## src/rtl/hash_stream_pkg.sv

```systemverilog
// Shared definitions for the packed hash-table stream interface:
// op codes, response flag offsets and the request packing helper.
package hash_stream_pkg;

  localparam logic [1:0] OP_READ   = 2'b00;
  localparam logic [1:0] OP_WRITE  = 2'b01;
  localparam logic [1:0] OP_DELETE = 2'b10;

  localparam int FLG_NO_DEL      = 0;
  localparam int FLG_NO_SPACE    = 1;
  localparam int FLG_NOT_FOUND   = 2;
  localparam int FLG_KEY_PRESENT = 3;

  localparam int PACK_MAX_W  = 128;
  localparam int FIELD_MAX_W = 64;

  // Width-generic packer: callers zero-extend their fields and keep the low
  // 2+key_w+data_w bits of the result.
  function automatic logic [PACK_MAX_W-1:0] pack_req(
    input logic [1:0]             op,
    input logic [FIELD_MAX_W-1:0] key,
    input logic [FIELD_MAX_W-1:0] data,
    input int                     key_w,
    input int                     data_w
  );
    logic [PACK_MAX_W-1:0] key_mask;
    logic [PACK_MAX_W-1:0] data_mask;
    key_mask  = (PACK_MAX_W'(1) << key_w) - PACK_MAX_W'(1);
    data_mask = (PACK_MAX_W'(1) << data_w) - PACK_MAX_W'(1);
    return (PACK_MAX_W'(op) << (key_w + data_w))
         | ((PACK_MAX_W'(key) & key_mask) << data_w)
         | (PACK_MAX_W'(data) & data_mask);
  endfunction

endpackage

```

## src/rtl/rsp_fifo.sv

```systemverilog
// Synchronous show-ahead FIFO; head entry is visible on pop_data while !empty.
// DEPTH must be a power of two.
module rsp_fifo #(
  parameter int WIDTH = 12,
  parameter int DEPTH = 4
) (
  input  logic                       clk,
  input  logic                       reset,
  input  logic                       push,
  input  logic [WIDTH-1:0]           push_data,
  input  logic                       pop,
  output logic [WIDTH-1:0]           pop_data,
  output logic                       full,
  output logic                       empty,
  output logic [$clog2(DEPTH+1)-1:0] count
);

  localparam int AW = $clog2(DEPTH);
  localparam int PW = AW + 1;
  localparam int CW = $clog2(DEPTH + 1);

  logic [WIDTH-1:0] mem [DEPTH];
  logic [PW-1:0]    wr_ptr;
  logic [PW-1:0]    rd_ptr;
  logic             do_push;
  logic             do_pop;

  // Pointers carry one wrap bit so full and empty are distinguishable.
  assign full     = (wr_ptr[AW] != rd_ptr[AW]) && (wr_ptr[AW-1:0] == rd_ptr[AW-1:0]);
  assign empty    = (wr_ptr == rd_ptr);
  assign count    = CW'(wr_ptr - rd_ptr);
  assign do_push  = push && !full;
  assign do_pop   = pop && !empty;
  assign pop_data = mem[rd_ptr[AW-1:0]];

  always_ff @(posedge clk or posedge reset) begin
    if (reset) begin
      wr_ptr <= '0;
      rd_ptr <= '0;
    end else begin
      if (do_push) wr_ptr <= wr_ptr + PW'(1);
      if (do_pop)  rd_ptr <= rd_ptr + PW'(1);
    end
  end

  always_ff @(posedge clk) begin
    if (do_push) mem[wr_ptr[AW-1:0]] <= push_data;
  end

endmodule

```

## src/rtl/hash_request_master.sv

```systemverilog
// Client-side initiator for the hash-table stream: registers packed requests,
// buffers unpacked responses and limits the number of requests in flight.
module hash_request_master
  import hash_stream_pkg::*;
#(
  parameter int KEY_WIDTH       = 2,
  parameter int DATA_WIDTH      = 32,
  parameter int MAX_OUTSTANDING = 4
) (
  input  logic                                 clk,
  input  logic                                 reset,
  input  logic                                 cmd_valid_i,
  output logic                                 cmd_ready_o,
  input  logic [1:0]                           cmd_op_i,
  input  logic [KEY_WIDTH-1:0]                 cmd_key_i,
  input  logic [DATA_WIDTH-1:0]                cmd_data_i,
  output logic [2+KEY_WIDTH+DATA_WIDTH-1:0]    req_data_o,
  output logic                                 req_valid_o,
  input  logic                                 req_ready_i,
  input  logic [2+KEY_WIDTH+DATA_WIDTH-1:0]    rsp_data_i,
  input  logic                                 rsp_valid_i,
  output logic                                 rsp_ready_o,
  output logic                                 rsp_valid_o,
  input  logic                                 rsp_ready_i,
  output logic [DATA_WIDTH-1:0]                rsp_read_data_o,
  output logic                                 rsp_no_del_target_o,
  output logic                                 rsp_no_write_space_o,
  output logic                                 rsp_not_found_o,
  output logic                                 rsp_key_present_o,
  output logic [$clog2(MAX_OUTSTANDING+1)-1:0] in_flight_o,
  output logic                                 protocol_err_o
);

  localparam int REQ_W = 2 + KEY_WIDTH + DATA_WIDTH;
  localparam int RSP_W = DATA_WIDTH + 4;
  localparam int CNT_W = $clog2(MAX_OUTSTANDING + 1);

  logic                  cmd_accept;
  logic                  rsp_push;
  logic                  rsp_pop;
  logic                  fifo_full;
  logic                  fifo_empty;
  logic [RSP_W-1:0]      fifo_rdata;
  logic [CNT_W-1:0]      fifo_count;
  logic [PACK_MAX_W-1:0] packed_full;
  logic                  unused_pack_bits;

  assign packed_full      = pack_req(cmd_op_i, FIELD_MAX_W'(cmd_key_i), FIELD_MAX_W'(cmd_data_i),
                                     KEY_WIDTH, DATA_WIDTH);
  assign unused_pack_bits = ^packed_full[PACK_MAX_W-1:REQ_W];

  assign cmd_ready_o = (!req_valid_o || req_ready_i) && (in_flight_o < CNT_W'(MAX_OUTSTANDING));
  assign cmd_accept  = cmd_valid_i && cmd_ready_o;
  assign rsp_ready_o = !fifo_full;
  assign rsp_push    = rsp_valid_i && rsp_ready_o;
  assign rsp_valid_o = !fifo_empty;
  assign rsp_pop     = rsp_valid_o && rsp_ready_i;

  // Request register: holds while stalled, reloads on accept, drains on handshake.
  always_ff @(posedge clk or posedge reset) begin
    if (reset) begin
      req_valid_o <= 1'b0;
      req_data_o  <= '0;
    end else if (cmd_accept) begin
      req_valid_o <= 1'b1;
      req_data_o  <= packed_full[REQ_W-1:0];
    end else if (req_ready_i) begin
      req_valid_o <= 1'b0;
    end
  end

  // Credit is returned only when the client consumes the response.
  always_ff @(posedge clk or posedge reset) begin
    if (reset) begin
      in_flight_o <= '0;
    end else begin
      case ({cmd_accept, rsp_pop})
        2'b10:   in_flight_o <= in_flight_o + CNT_W'(1);
        2'b01:   if (in_flight_o != '0) in_flight_o <= in_flight_o - CNT_W'(1);
        default: ;
      endcase
    end
  end

  always_ff @(posedge clk or posedge reset) begin
    if (reset) begin
      protocol_err_o <= 1'b0;
    end else if (rsp_push && (in_flight_o == fifo_count)) begin
      protocol_err_o <= 1'b1;
    end
  end

  rsp_fifo #(
    .WIDTH (RSP_W),
    .DEPTH (MAX_OUTSTANDING)
  ) u_rsp_fifo (
    .clk       (clk),
    .reset     (reset),
    .push      (rsp_push),
    .push_data (rsp_data_i[RSP_W-1:0]),
    .pop       (rsp_pop),
    .pop_data  (fifo_rdata),
    .full      (fifo_full),
    .empty     (fifo_empty),
    .count     (fifo_count)
  );

  generate
    if (REQ_W > RSP_W) begin : g_unused_rsp
      logic unused_rsp_bits;
      assign unused_rsp_bits = ^rsp_data_i[REQ_W-1:RSP_W];
    end
  endgenerate

  // Unpacked fields read as zero whenever no response is presented.
  assign rsp_read_data_o      = rsp_valid_o ? fifo_rdata[DATA_WIDTH-1:0] : '0;
  assign rsp_no_del_target_o  = rsp_valid_o && fifo_rdata[DATA_WIDTH + FLG_NO_DEL];
  assign rsp_no_write_space_o = rsp_valid_o && fifo_rdata[DATA_WIDTH + FLG_NO_SPACE];
  assign rsp_not_found_o      = rsp_valid_o && fifo_rdata[DATA_WIDTH + FLG_NOT_FOUND];
  assign rsp_key_present_o    = rsp_valid_o && fifo_rdata[DATA_WIDTH + FLG_KEY_PRESENT];

endmodule
```

## config.mk

```make
export PLATFORM = asap7
export DESIGN_NAME = hash_request_master
export DESIGN_NICKNAME = d
export VERILOG_FILES = /design/src/rtl/hash_stream_pkg.sv /design/src/rtl/rsp_fifo.sv /design/src/rtl/hash_request_master.sv
export SDC_FILE = /design/constraint.sdc
export NUM_CORES = 1
export LEC_CHECK = 0
export BUFFER_PORTS_ARGS = -buffer_cell BUFx4_ASAP7_75t_R
export CAP_MARGIN = 10
export CORE_AREA = 2 2 15.9 23
export CORNER = TC
export DETAILED_ROUTE_END_ITERATION = 6
export DIE_AREA = 0 0 17.9 25
export PLACE_DENSITY = 0.67
export SKIP_LAST_GASP = 1
export SYNTH_ARGS = -nofsm -noshare
export SYNTH_HDL_FRONTEND = slang
export SYNTH_HIERARCHICAL = 1
export SYNTH_MINIMUM_KEEP_SIZE = 0
export SYNTH_SLANG_ARGS = --single-unit
```

## constraint.sdc

```tcl
# times in ps, capacitances in fF
create_clock -name clk -period 460 [get_ports clk]
set_clock_uncertainty 20 [all_clocks]
set_input_delay 69 -clock clk [delete_from_list [all_inputs] [get_ports clk]]
set_output_delay 69 -clock clk [all_outputs]
set_load 1 [all_outputs]
```

==> results of run 1 <==
## layer usage
metal | GRT usage (%) | vias up
M1 | - | 3752
M2 | 17.97 | 5320
M3 | 16.28 | 534
M4 | 2.425 | 62
M5 | 2.313 | 0
M6 | 0 | 0
M7 | 0 | -
## through the flow
step	instances	instance area (um^2)	setup slack, ps	power, mW
detailed placement	1261	147.1	51.83	2.801
global placement	1261	147.1	52.81	2.789
global route	1394	167.3	-10.60	3.696
finish	1394	167.3	3.020	3.570
CTS	1370	158.3	1.688	3.197
floorplan	1009	130.4	62.85	2.370
## final cells by class
class / count / share of cell area [%]
timing repair buffer: 280 / 18.11
sequential: 191 / 35.75
tap: 154 / 2.685
clock inverter: 6 / 0.4707
tie: 47 / 1.229
inverter: 162 / 4.306
multi-input combinational: 528 / 34.72
clock buffer: 26 / 2.728
## layout by cell type (no fill, tap or decap), drive strengths merged
cell type	synthesis	routed
INV	162	167
AND3	6	6
CKINVDC	0	1
OAI22	36	36
AO21	39	39
DFFASRHQN	47	47
AND4	1	1
XOR2	7	7
AO32	108	108
OA21	74	74
FA	1	1
TIEHI	2	47
AOI211	1	1
OR4	3	3
DFFHQN	144	144
NAND3	1	1
NOR2	3	3
OR3	5	5
OR2	37	37
OA211	39	39
AND2	42	42
NAND2	112	112
AOI21	2	2
OAI21	6	6
XNOR2	5	5
BUF	81	306
## where the power goes
part	internal, mW	switching (mW)
sequential	0.926	0.131
clock	0.206	0.180
combinational	1.23	0.901
## worst max-delay path: stages, from the launching register on
cell,delay (ps)
DFFASRHQNx1,81
BUFx3,30
XOR2x2,28
OR3x1,36
INVx2,18
INVx5,19
BUFx12f,24
AND2x4,23
BUFx6f,15
## synthesized netlist by cell type, types with 4 or more instances
library cell,count
INVx1,160
DFFHQNx1,144
NAND2x1,112
AO32x1,108
BUFx2,76
OA21x2,74
DFFASRHQNx1,47
AND2x2,42
OA211x2,39
AO21x1,37
OR2x2,37
OAI22x1,36
XOR2x2,7
AND3x1,6
OAI21x1,6
BUFx6f,5
XNOR2x2,5
OR3x1,4
## path summary, 6_finish.rpt
| kind | end | slack [ps] | cells after the start |
|---|---|---|---|
| min in group asynchronous | u_rsp_fifo/rd_ptr[0] | 14 | 4 |
| min reg2reg | u_rsp_fifo/mem[0][13] | 33 | 1 |
| max in group asynchronous | req_data_o[3] | 278 | 4 |
| max | rsp_read_data_o[18] | 3 | 8 |
| min | req_data_o[31] | 8 | 3 |
| max reg2reg | u_rsp_fifo/wr_ptr[1] | 28 | 9 |
## state kept, by name, indices dropped and copies added (netlist names)
name and cells:
req_data_o 36, u_rsp_fifo/rd_ptr 3, protocol_err_o 1, req_valid_o 1
in_flight_o 3, u_rsp_fifo/wr_ptr 3, u_rsp_fifo/mem 144
## logic make-up after synthesis
group           synth area share [%]
xor+xnor                       1.498
other cells                  0.06810
flops                          46.56
buf+inv                        10.43
simple gates                   14.43
fa+ha+maj                     0.1589
compound gates                 26.86
## what timing repair did
action,in CTS,in global routing
setup endpoints to repair,30,36
gates cloned,0,10
hold buffers,76,0
endpoints found under the hold margin,187,0
pin swaps,0,32
setup buffers,1,14
gates resized for setup,8,141
==> qor.txt, run 1 <==
Final worst-path cycle share: 99.34%
Routed wl M4: 292 um
Type of the worst min-delay path: in -> reg
PwrDens: 21340 nW/um^2
First-pass GRT wire length: 4618 um
Number of global-route vias before repair: 8726
Crit path arrival time: 368 ps
Worst IR drop on VDD: 0.005794 V
Largest net degree at the start of global routing: 151
Wl on M2: 1255 um
Dominant cell type by area after synthesis: DFFHQNx1
Fin. max-slew vios: 0
Min-Delay Startpoint: cmd_data_i[31]
Synth Flop Type: DFFHQNx1
MaxCap Viol Count: 0
CTS tree: done
Ys async rst share: 24.61%
Synth Warn #: 33
Slew HR: 33.28%
Worst Tran Pin Value: 213.5 ps
Diode count: 0
Lkg Pwr: 139.5 nW
Clock tree buffer depth: 2
Synth Register Bits: 191
H-tree depth: 4
Top post-synthesis cells by area: DFFHQNx1, DFFASRHQNx1, AO32x1, NAND2x1, OA21x2
Netlist Area Pre-Place: 128.5 um^2
Die Area: 447.5 um^2
DR top layer: M5
Setup crit start kind: flip-flop
DR vias/cell: 6.935
First drt pass iteration count: 3
FF-to-FF Start: u_rsp_fifo/rd_ptr[1]
Critical Path Start: u_rsp_fifo/rd_ptr[1]
Final ANT Viol Nets: 0
GRT Total Usage: 8.005%
Post-synthesis sequential area ratio: 46.56%
Area of the multi-input gates: 58.07 um^2
Sequential Area: 59.81 um^2
CTS root buf: BUFx4
CP Max Fanout: 8
CP Capture Type: primary output
Die W: 17.90 um
Syn Inst Count: 964
Outcome: complete, no violations
1st-iter DRT viols: 245
DR WL/cell: 2.294 um
Nets: 1306
Endpoints failing setup: 0
RSZ-0062 raised after global routing: true
Rows: 77
Worst EP required: 371 ps
Setup TNS: 0 ps
PortBufs: 157
Clock transition at the registers of the reported paths: 17 ps
Cell variety after synth: 31
Hpwl dp: 1966 um
Core Box Area: 287.4 um^2
Via count: 9668
Final wirelength: 3198 um
DRC: 0
M3 WL: 1571 um
Avg Inst Size Synth: 0.1332 um^2
Initial core utilization: 44.69%
Crit path time final: 457.0 ps
Top-area cell type share of the netlist area: 32.69%
I/O Pins: 158
WHS: 7.717 ps
Count of final hold-check violations: 0
TritonCTS sink count: 191
Layout cell share with drive strength beyond 1: 43.39%
Crit Path Class: reg -> out
FILL cells: 1485
Num CTS Buffers: 17
Clock latency on the worst-skew pair: 88 ps
Synth-to-layout area growth: 30.23%
Die H: 25 um
Final GP Congestion: 0.5382
Achievable clock frequency: 2.188 GHz
Gr ovfl total: 0
Final Util: 58.20%
(Power assumes the default switching activity.)
==> inputs of run 2 (changes only) <==
--- a/config.mk
+++ b/config.mk
@@ -7,11 +7,10 @@
 export LEC_CHECK = 0
 export BUFFER_PORTS_ARGS = -buffer_cell BUFx4_ASAP7_75t_R
 export CAP_MARGIN = 10
-export CORE_AREA = 2 2 15.9 23
+export CORE_AREA = 2 2 20.7 30.1
 export CORNER = TC
 export DETAILED_ROUTE_END_ITERATION = 6
-export DIE_AREA = 0 0 17.9 25
-export PLACE_DENSITY = 0.67
+export DIE_AREA = 0 0 22.7 32.1
 export SKIP_LAST_GASP = 1
 export SYNTH_ARGS = -nofsm -noshare
 export SYNTH_HDL_FRONTEND = slang
==> qor.txt, run 2 (synthesis gave the netlist of run 1 again) <==
Outcome: complete, but fails checks
Failing checks: negative setup slack
Achievable clock frequency: 2.059 GHz (-5.9%)
CP Cell Sequence: BUFx3 > XNOR2x2 > OR3x2 > INVx3 > INVx1 > AND2x2 > BUFx24 > NAND2x1 > OAI22x1
Most frequent cells in the layout: INVx1, BUFx4, DFFHQNx1, NAND2x1, AO32x1
Leading cell type in the layout, fill and taps excluded: INVx1
Dpl ws: 54.91 ps (+3.089 ps)
Crit Path Class: reg -> reg
DR WL/cell: 2.318 um (+1.0%)
Largest delay share family, worst path: simple AND/OR/NAND/NOR gates
Endpoints failing setup: 40 (+40)
Crit-path max cell delay: 68 ps (-13 ps)
Fin. max-slew vios: 0 (unchanged)
M3 GRT Util: 10.86% (-5.4 points)
First-pass GRT wire length: 4928 um (+6.7%)
Number of global-route vias before repair: 8811 (+0.97%)
Slew HR: 8.615% (-25 points)
CP Capture Type: flip-flop
Final Util: 31.84% (-26 points)
Via count: 9626 (-0.43%)
CP max-delay cell: DFFASRHQNx1
Clock latency on the worst-skew pair: 82 ps (-6 ps)
Flip-flop count of the largest register after layout: 144 (unchanged)
Type of the worst min-delay path: in -> reg
Clock tree buffer depth: 2 (unchanged)
Sw power: 1.175 mW (-3.1%)
Routed wl M4: 289 um (-1.0%)
Synth-to-layout area growth: 28.43%
Non-Filler Instances: 1428 (+2.4%)
TritonCTS sink count: 191 (unchanged)
Sequential power share: 31.3% (+1.7 points)
GRT busiest layer: M2
DR vias/cell: 6.741 (-2.8%)
Diode count: 0 (unchanged)
Sequential Area: 59.81 um^2 (unchanged)
Inst Count DP: 1313 (+4.1%)
Buf/Inv on CP: 4 (-1)
MaxCap Viol Count: 0 (unchanged)
CTS root buf: BUFx8
Sw Ratio: 34.95% (+0.97 points)
Clk pwr share: 15.4% (+4.6 points)
FILL cells: 2311 (+56%)
Die Area: 728.7 um^2 (+63%)
Rows: 103 (+34%)
Setup TNS: -434.3 ps (-434.3 ps)
M2 Track Usage GR: 11.70% (-6.3 points)
Die H: 32.10 um (+28%)
I/O Pins: 158 (unchanged)
CTS tree: done
Worst IR drop on VDD: 0.007439 V (+28%)
Hpwl dp: 2205 um (+12%)
H-tree depth: 4 (unchanged)
Final GP Congestion: 0.5295 (-1.6%)
Final ANT Viol Nets: 0 (unchanged)
Wl on M2: 1289 um (+2.7%)
GRT Total Usage: 5.343% (-2.7 points)
Lkg Pwr: 130.7 nW (-6.3%)
Nets: 1288 (-1.4%)
Final Worst Setup Slack: -25.67 ps (-28.69 ps)
Layout cell share with drive strength beyond 1: 41.49% (-1.9 points)
Count of final hold-check violations: 0 (unchanged)
Gr ovfl total: 0 (unchanged)
Area of the multi-input gates: 55.27 um^2 (-4.8%)
RSZ-0062 raised after global routing: false
Worst EP required: 512 ps (+141 ps)
PwrDens: 20390 nW/um^2 (-4.5%)
Global-route M4 utilization: 1.570% (-0.85 points)
Core Box Area: 518.1 um^2 (+80%)
Combinational power share: 53.3% (-6.3 points)
Clock transition at the registers of the reported paths: 17 ps (about the same)
PortBufs: 157 (unchanged)
Crit path time final: 485.7 ps (+28.69 ps)
Num CTS Buffers: 17 (unchanged)
Setup crit start kind: flip-flop
First drt pass iteration count: 4 (+1)
Crit path arrival time: 537 ps (+169 ps)
Largest net degree at the start of global routing: 151 (unchanged)
Initial core utilization: 24.79% (-20 points)
WHS: 14.63 ps (+6.917 ps)
1st-iter DRT viols: 235 (-4.1%)
M3 WL: 1644 um (+4.6%)
Worst Tran Pin Value: 292.4 ps (+78.94 ps)
Internal power: 2.188 mW (-7.2%)
CP Max Fanout: 141 (+133)
DRC: 0 (unchanged)
Final worst-path cycle share: 105.6% (+6.2 points)
Die W: 22.70 um (+27%)
Final wirelength: 3310 um (+3.5%)
==> run 2: layer usage <==
metal	vias up	share of wire, %
M1	3716	-
M2	5335	39
M3	507	50
M4	68	8.7
M5	0	2.6
M6	0	0
M7	-	0
==> run 2: area by class of cell <==
type	count	area share [%]
clock buffer	17	3.217
clock inverter	15	2.236
inverter	162	4.339
multi-input combinational	528	33.50
sequential	191	36.25
tap	206	3.641
tie	47	1.246
timing repair buffer	262	15.56
==> run 2: worst paths after layout <==
check                                             end  slack (ps)  cells after the start                  start
worst min register to register  u_rsp_fifo/mem[0][11]          33                      1  u_rsp_fifo/mem[0][11]
worst max-delay path            u_rsp_fifo/mem[0][33]         -26                      9   u_rsp_fifo/rd_ptr[2]
worst max register to register  u_rsp_fifo/mem[0][33]         -26                      9   u_rsp_fifo/rd_ptr[2]
min in group asynchronous        u_rsp_fifo/rd_ptr[0]          20                      4                  reset
worst min-delay path                   req_data_o[11]          15                      3         cmd_data_i[11]
max in group asynchronous              req_data_o[33]         267                      4                  reset
==> run 2: metrics by stage <==
step	power [mW]	area, um^2
after floorplan	2.370	130.4
after global placement	2.816	148.9
after detailed placement	2.831	148.9
after CTS	3.368	163.4
after global routing	3.509	165.0
final	3.364	165.0
==> run 2: power by group through the flow <==
stage	Combinational, mW	Sequential [mW]	Clock, mW
floorplan	1.32	1.05	0
global placement	1.75	1.07	0
detailed placement	1.76	1.07	0
CTS	1.79	1.05	0.527
global route	1.90	1.06	0.542
finish	1.79	1.05	0.519
==> run 2: worst register-to-register path, delay by kind of cell, from the launching register on <==
family	cells	stage delay, ps
compound gates	1	19
xor+xnor	1	44
buf+inv	4	93
flops	1	68
simple gates	3	232
==> run 2: what timing repair did <==
action                                  4_1_cts  5_1_grt
cloned                                        0        2
pin swaps                                     0        1
setup buffers                                 2        3
hold endpoints to repair                    139       16
hold buffers                                 70        6
endpoints found under the setup margin       36       28
resized for setup                             6        4
==> inputs of run 3 (changes only) <==
--- a/config.mk
+++ b/config.mk
@@ -11,6 +11,7 @@
 export CORNER = TC
 export DETAILED_ROUTE_END_ITERATION = 6
 export DIE_AREA = 0 0 22.7 32.1
+export PLACE_DENSITY_LB_ADDON = 0.12
 export SKIP_LAST_GASP = 1
 export SYNTH_ARGS = -nofsm -noshare
 export SYNTH_HDL_FRONTEND = slang
==> constraint.sdc (replaced) <==
# times in ps, capacitances in fF
create_clock -name clk -period 460 [get_ports clk]
set_clock_uncertainty 20 [all_clocks]
set_input_delay 23 -clock clk [delete_from_list [all_inputs] [get_ports clk]]
set_output_delay 23 -clock clk [all_outputs]
set_load 1 [all_outputs]
==> qor.txt, run 3 (synthesis gave the netlist of run 1 again) <==
Clock latency on the worst-skew pair: 82 ps (about the same)
Count of final hold-check violations: 0 (unchanged)
Clock tree buffer depth: 2 (unchanged)
Flip-flop count of the largest register after layout: 144 (unchanged)
Final worst-path cycle share: 95.24% (-10 points)
Crit path time final: 438.1 ps (-47.59 ps)
CP Capture Type: flip-flop
Worst EP required: 515 ps (+3 ps)
Die Area: 728.7 um^2 (unchanged)
Wl on M2: 1627 um (+26%)
Slew HR: 41.97% (+33 points)
DRC: 0 (unchanged)
Min-Delay Startpoint: cmd_data_i[19]
Non-Filler Instances: 1648 (+15%)
Largest net degree at the start of global routing: 151 (unchanged)
Outcome: complete, no violations
CTS root buf: BUFx8
Number of global-route vias before repair: 9635 (+9.4%)
Type of the worst min-delay path: in -> reg
Leading cell type in the layout, fill and taps excluded: BUFx2
DR vias/cell: 6.350 (-5.8%)
Critical R2R Capture: u_rsp_fifo/mem[0][33]
Lkg Pwr: 150.2 nW (+15%)
Clock transition at the registers of the reported paths: 15 ps (-2 ps)
Setup TNS: 0 ps (+434.3 ps)
CP Max Fanout: 73 (-48%)
GRT Total Usage: 6.116% (+0.77 points)
Internal power: 2.363 mW (+8.0%)
Die W: 22.70 um (unchanged)
Endpoints failing setup: 0 (-100%)
Routed wl M4: 255 um (-12%)
Sw power: 1.227 mW (+4.4%)
Diode count: 0 (unchanged)
Num CTS Buffers: 17 (unchanged)
Layout cell share with drive strength beyond 1: 50.28% (+8.8 points)
Crit Path Class: reg -> reg
FF-to-FF Start: u_rsp_fifo/rd_ptr[1]
Gr ovfl total: 0 (unchanged)
Final wirelength: 3881 um (+17%)
FILL cells: 2544 (+10%)
Worst Tran Pin Value: 185.7 ps (-106.7 ps)
Hold path cells: 5 (+2)
Final Cell Area: 182.0 um^2 (+10%)
Sequential power share: 29.3% (-2.0 points)
PortBufs: 157 (unchanged)
Inst Count DP: 1319 (+0.46%)
PwrDens: 19730 nW/um^2 (-3.2%)
TritonCTS sink count: 191 (unchanged)
R2R Setup Slk: 22 ps (+48 ps)
Combinational power share: 55.9% (+2.6 points)
Initial core utilization: 24.79% (unchanged)
1st-iter DRT viols: 204 (-13%)
Final GP Congestion: 0.5209 (-1.6%)
End of the worst hold path: req_data_o[19]
MaxCap Viol Count: 0 (unchanged)
CTS tree: done
M3 WL: 1908 um (+16%)
I/O Pins: 158 (unchanged)
H-tree depth: 4 (unchanged)
Sw Ratio: 34.17% (-0.78 points)
Hpwl dp: 2321 um (+5.3%)
DR top layer: M5
DR WL/cell: 2.355 um (+1.6%)
First drt pass iteration count: 4 (unchanged)
Setup crit start kind: flip-flop
Most frequent cells in the layout: BUFx2, INVx1, BUFx4, DFFHQNx1, NAND2x1
Achievable clock frequency: 2.283 GHz (+11%)
Sequential Area: 59.81 um^2 (unchanged)
Rows: 103 (unchanged)
Register-to-Register Path Depth: 11 (+2)
Post-DP Area: 149.2 um^2 (+0.19%)
First-pass GRT wire length: 5593 um (+13%)
Area of the multi-input gates: 55.16 um^2 (-0.21%)
Nets: 1508 (+17%)
Core Box Area: 518.1 um^2 (unchanged)
Fin. max-slew vios: 0 (unchanged)
Die H: 32.10 um (unchanged)
Clk pwr share: 14.8% (-0.6 points)
Crit path arrival time: 493 ps (-45 ps)
Final ANT Viol Nets: 0 (unchanged)
Worst IR drop on VDD: 0.006212 V (-16%)
RSZ-0062 raised after global routing: false
Synth-to-layout area growth: 41.67%
Final Util: 35.12% (+3.3 points)
Via count: 10464 (+8.7%)
## run 3: critical path, stage by stage, from the launching register on
cell and delay [ps]:
DFFASRHQNx1 75, BUFx3 29, XOR2x2 28, OR3x2 42, INVx3 10, INVx1 10
AND2x2 31, BUFx4f 53, NAND2x1 39, BUFx2 27, OAI22x1 11, BUFx2 21
## run 3: worst max-delay path by stage
stage | endpoint | from | cells past startpoint | slack [ps]
final | u_rsp_fifo/mem[0][33] | u_rsp_fifo/rd_ptr[1] | 11 | 22
after global placement | u_rsp_fifo/mem[0][28] | u_rsp_fifo/rd_ptr[2] | 8 | 70
after detailed placement | u_rsp_fifo/mem[0][27] | u_rsp_fifo/wr_ptr[2] | 8 | 66
after global routing | rsp_read_data_o[17] | u_rsp_fifo/rd_ptr[1] | 8 | 5
after CTS | rsp_read_data_o[13] | u_rsp_fifo/rd_ptr[0] | 6 | 22
after floorplan | u_rsp_fifo/mem[0][20] | u_rsp_fifo/rd_ptr[1] | 10 | 63
## run 3: repair_timing
action / CTS / global route
endpoints found under the setup margin: 0 / 26
hold buffers: 271 / 12
endpoints found under the hold margin: 208 / 21
gates resized for setup: 0 / 18
setup buffers: 0 / 3
## run 3: final cells by class
cell class / instances / share of cell area [%]
sequential: 191 / 32.87
multi-input combinational: 528 / 30.31
timing repair buffer: 482 / 23.84
inverter: 162 / 3.926
clock buffer: 20 / 3.333
tap: 206 / 3.301
clock inverter: 12 / 1.290
tie: 47 / 1.130
## run 3: per-stage QoR
| stage | setup slack [ps] | total power [mW] | hold slack, ps |
|---|---|---|---|
| after global routing | 5.373 | 3.753 | -0.3470 |
| after global placement | 69.64 | 2.858 | 23.92 |
| after detailed placement | 66.15 | 2.859 | 24.13 |
| final | 21.92 | 3.590 | 3.471 |
| after floorplan | 62.85 | 2.370 | -5.454 |
| after CTS | 22.10 | 3.523 | -47.17 |
## run 3: power by group through the flow
stage | sequential [mW] | combinational [mW] | clock, mW
floorplan | 1.05 | 1.32 | 0
global placement | 1.07 | 1.79 | 0
detailed placement | 1.07 | 1.79 | 0
CTS | 1.05 | 1.93 | 0.542
global route | 1.06 | 2.13 | 0.556
finish | 1.05 | 2.01 | 0.531
## run 3: per-layer routing
metal | up-vias | GRT usage (%)
M4 | 67 | 1.747
M2 | 5872 | 13.93
M5 | 0 | 1.674
M1 | 4156 | -
M3 | 369 | 12.39
M6 | 0 | 0
M7 | - | 0
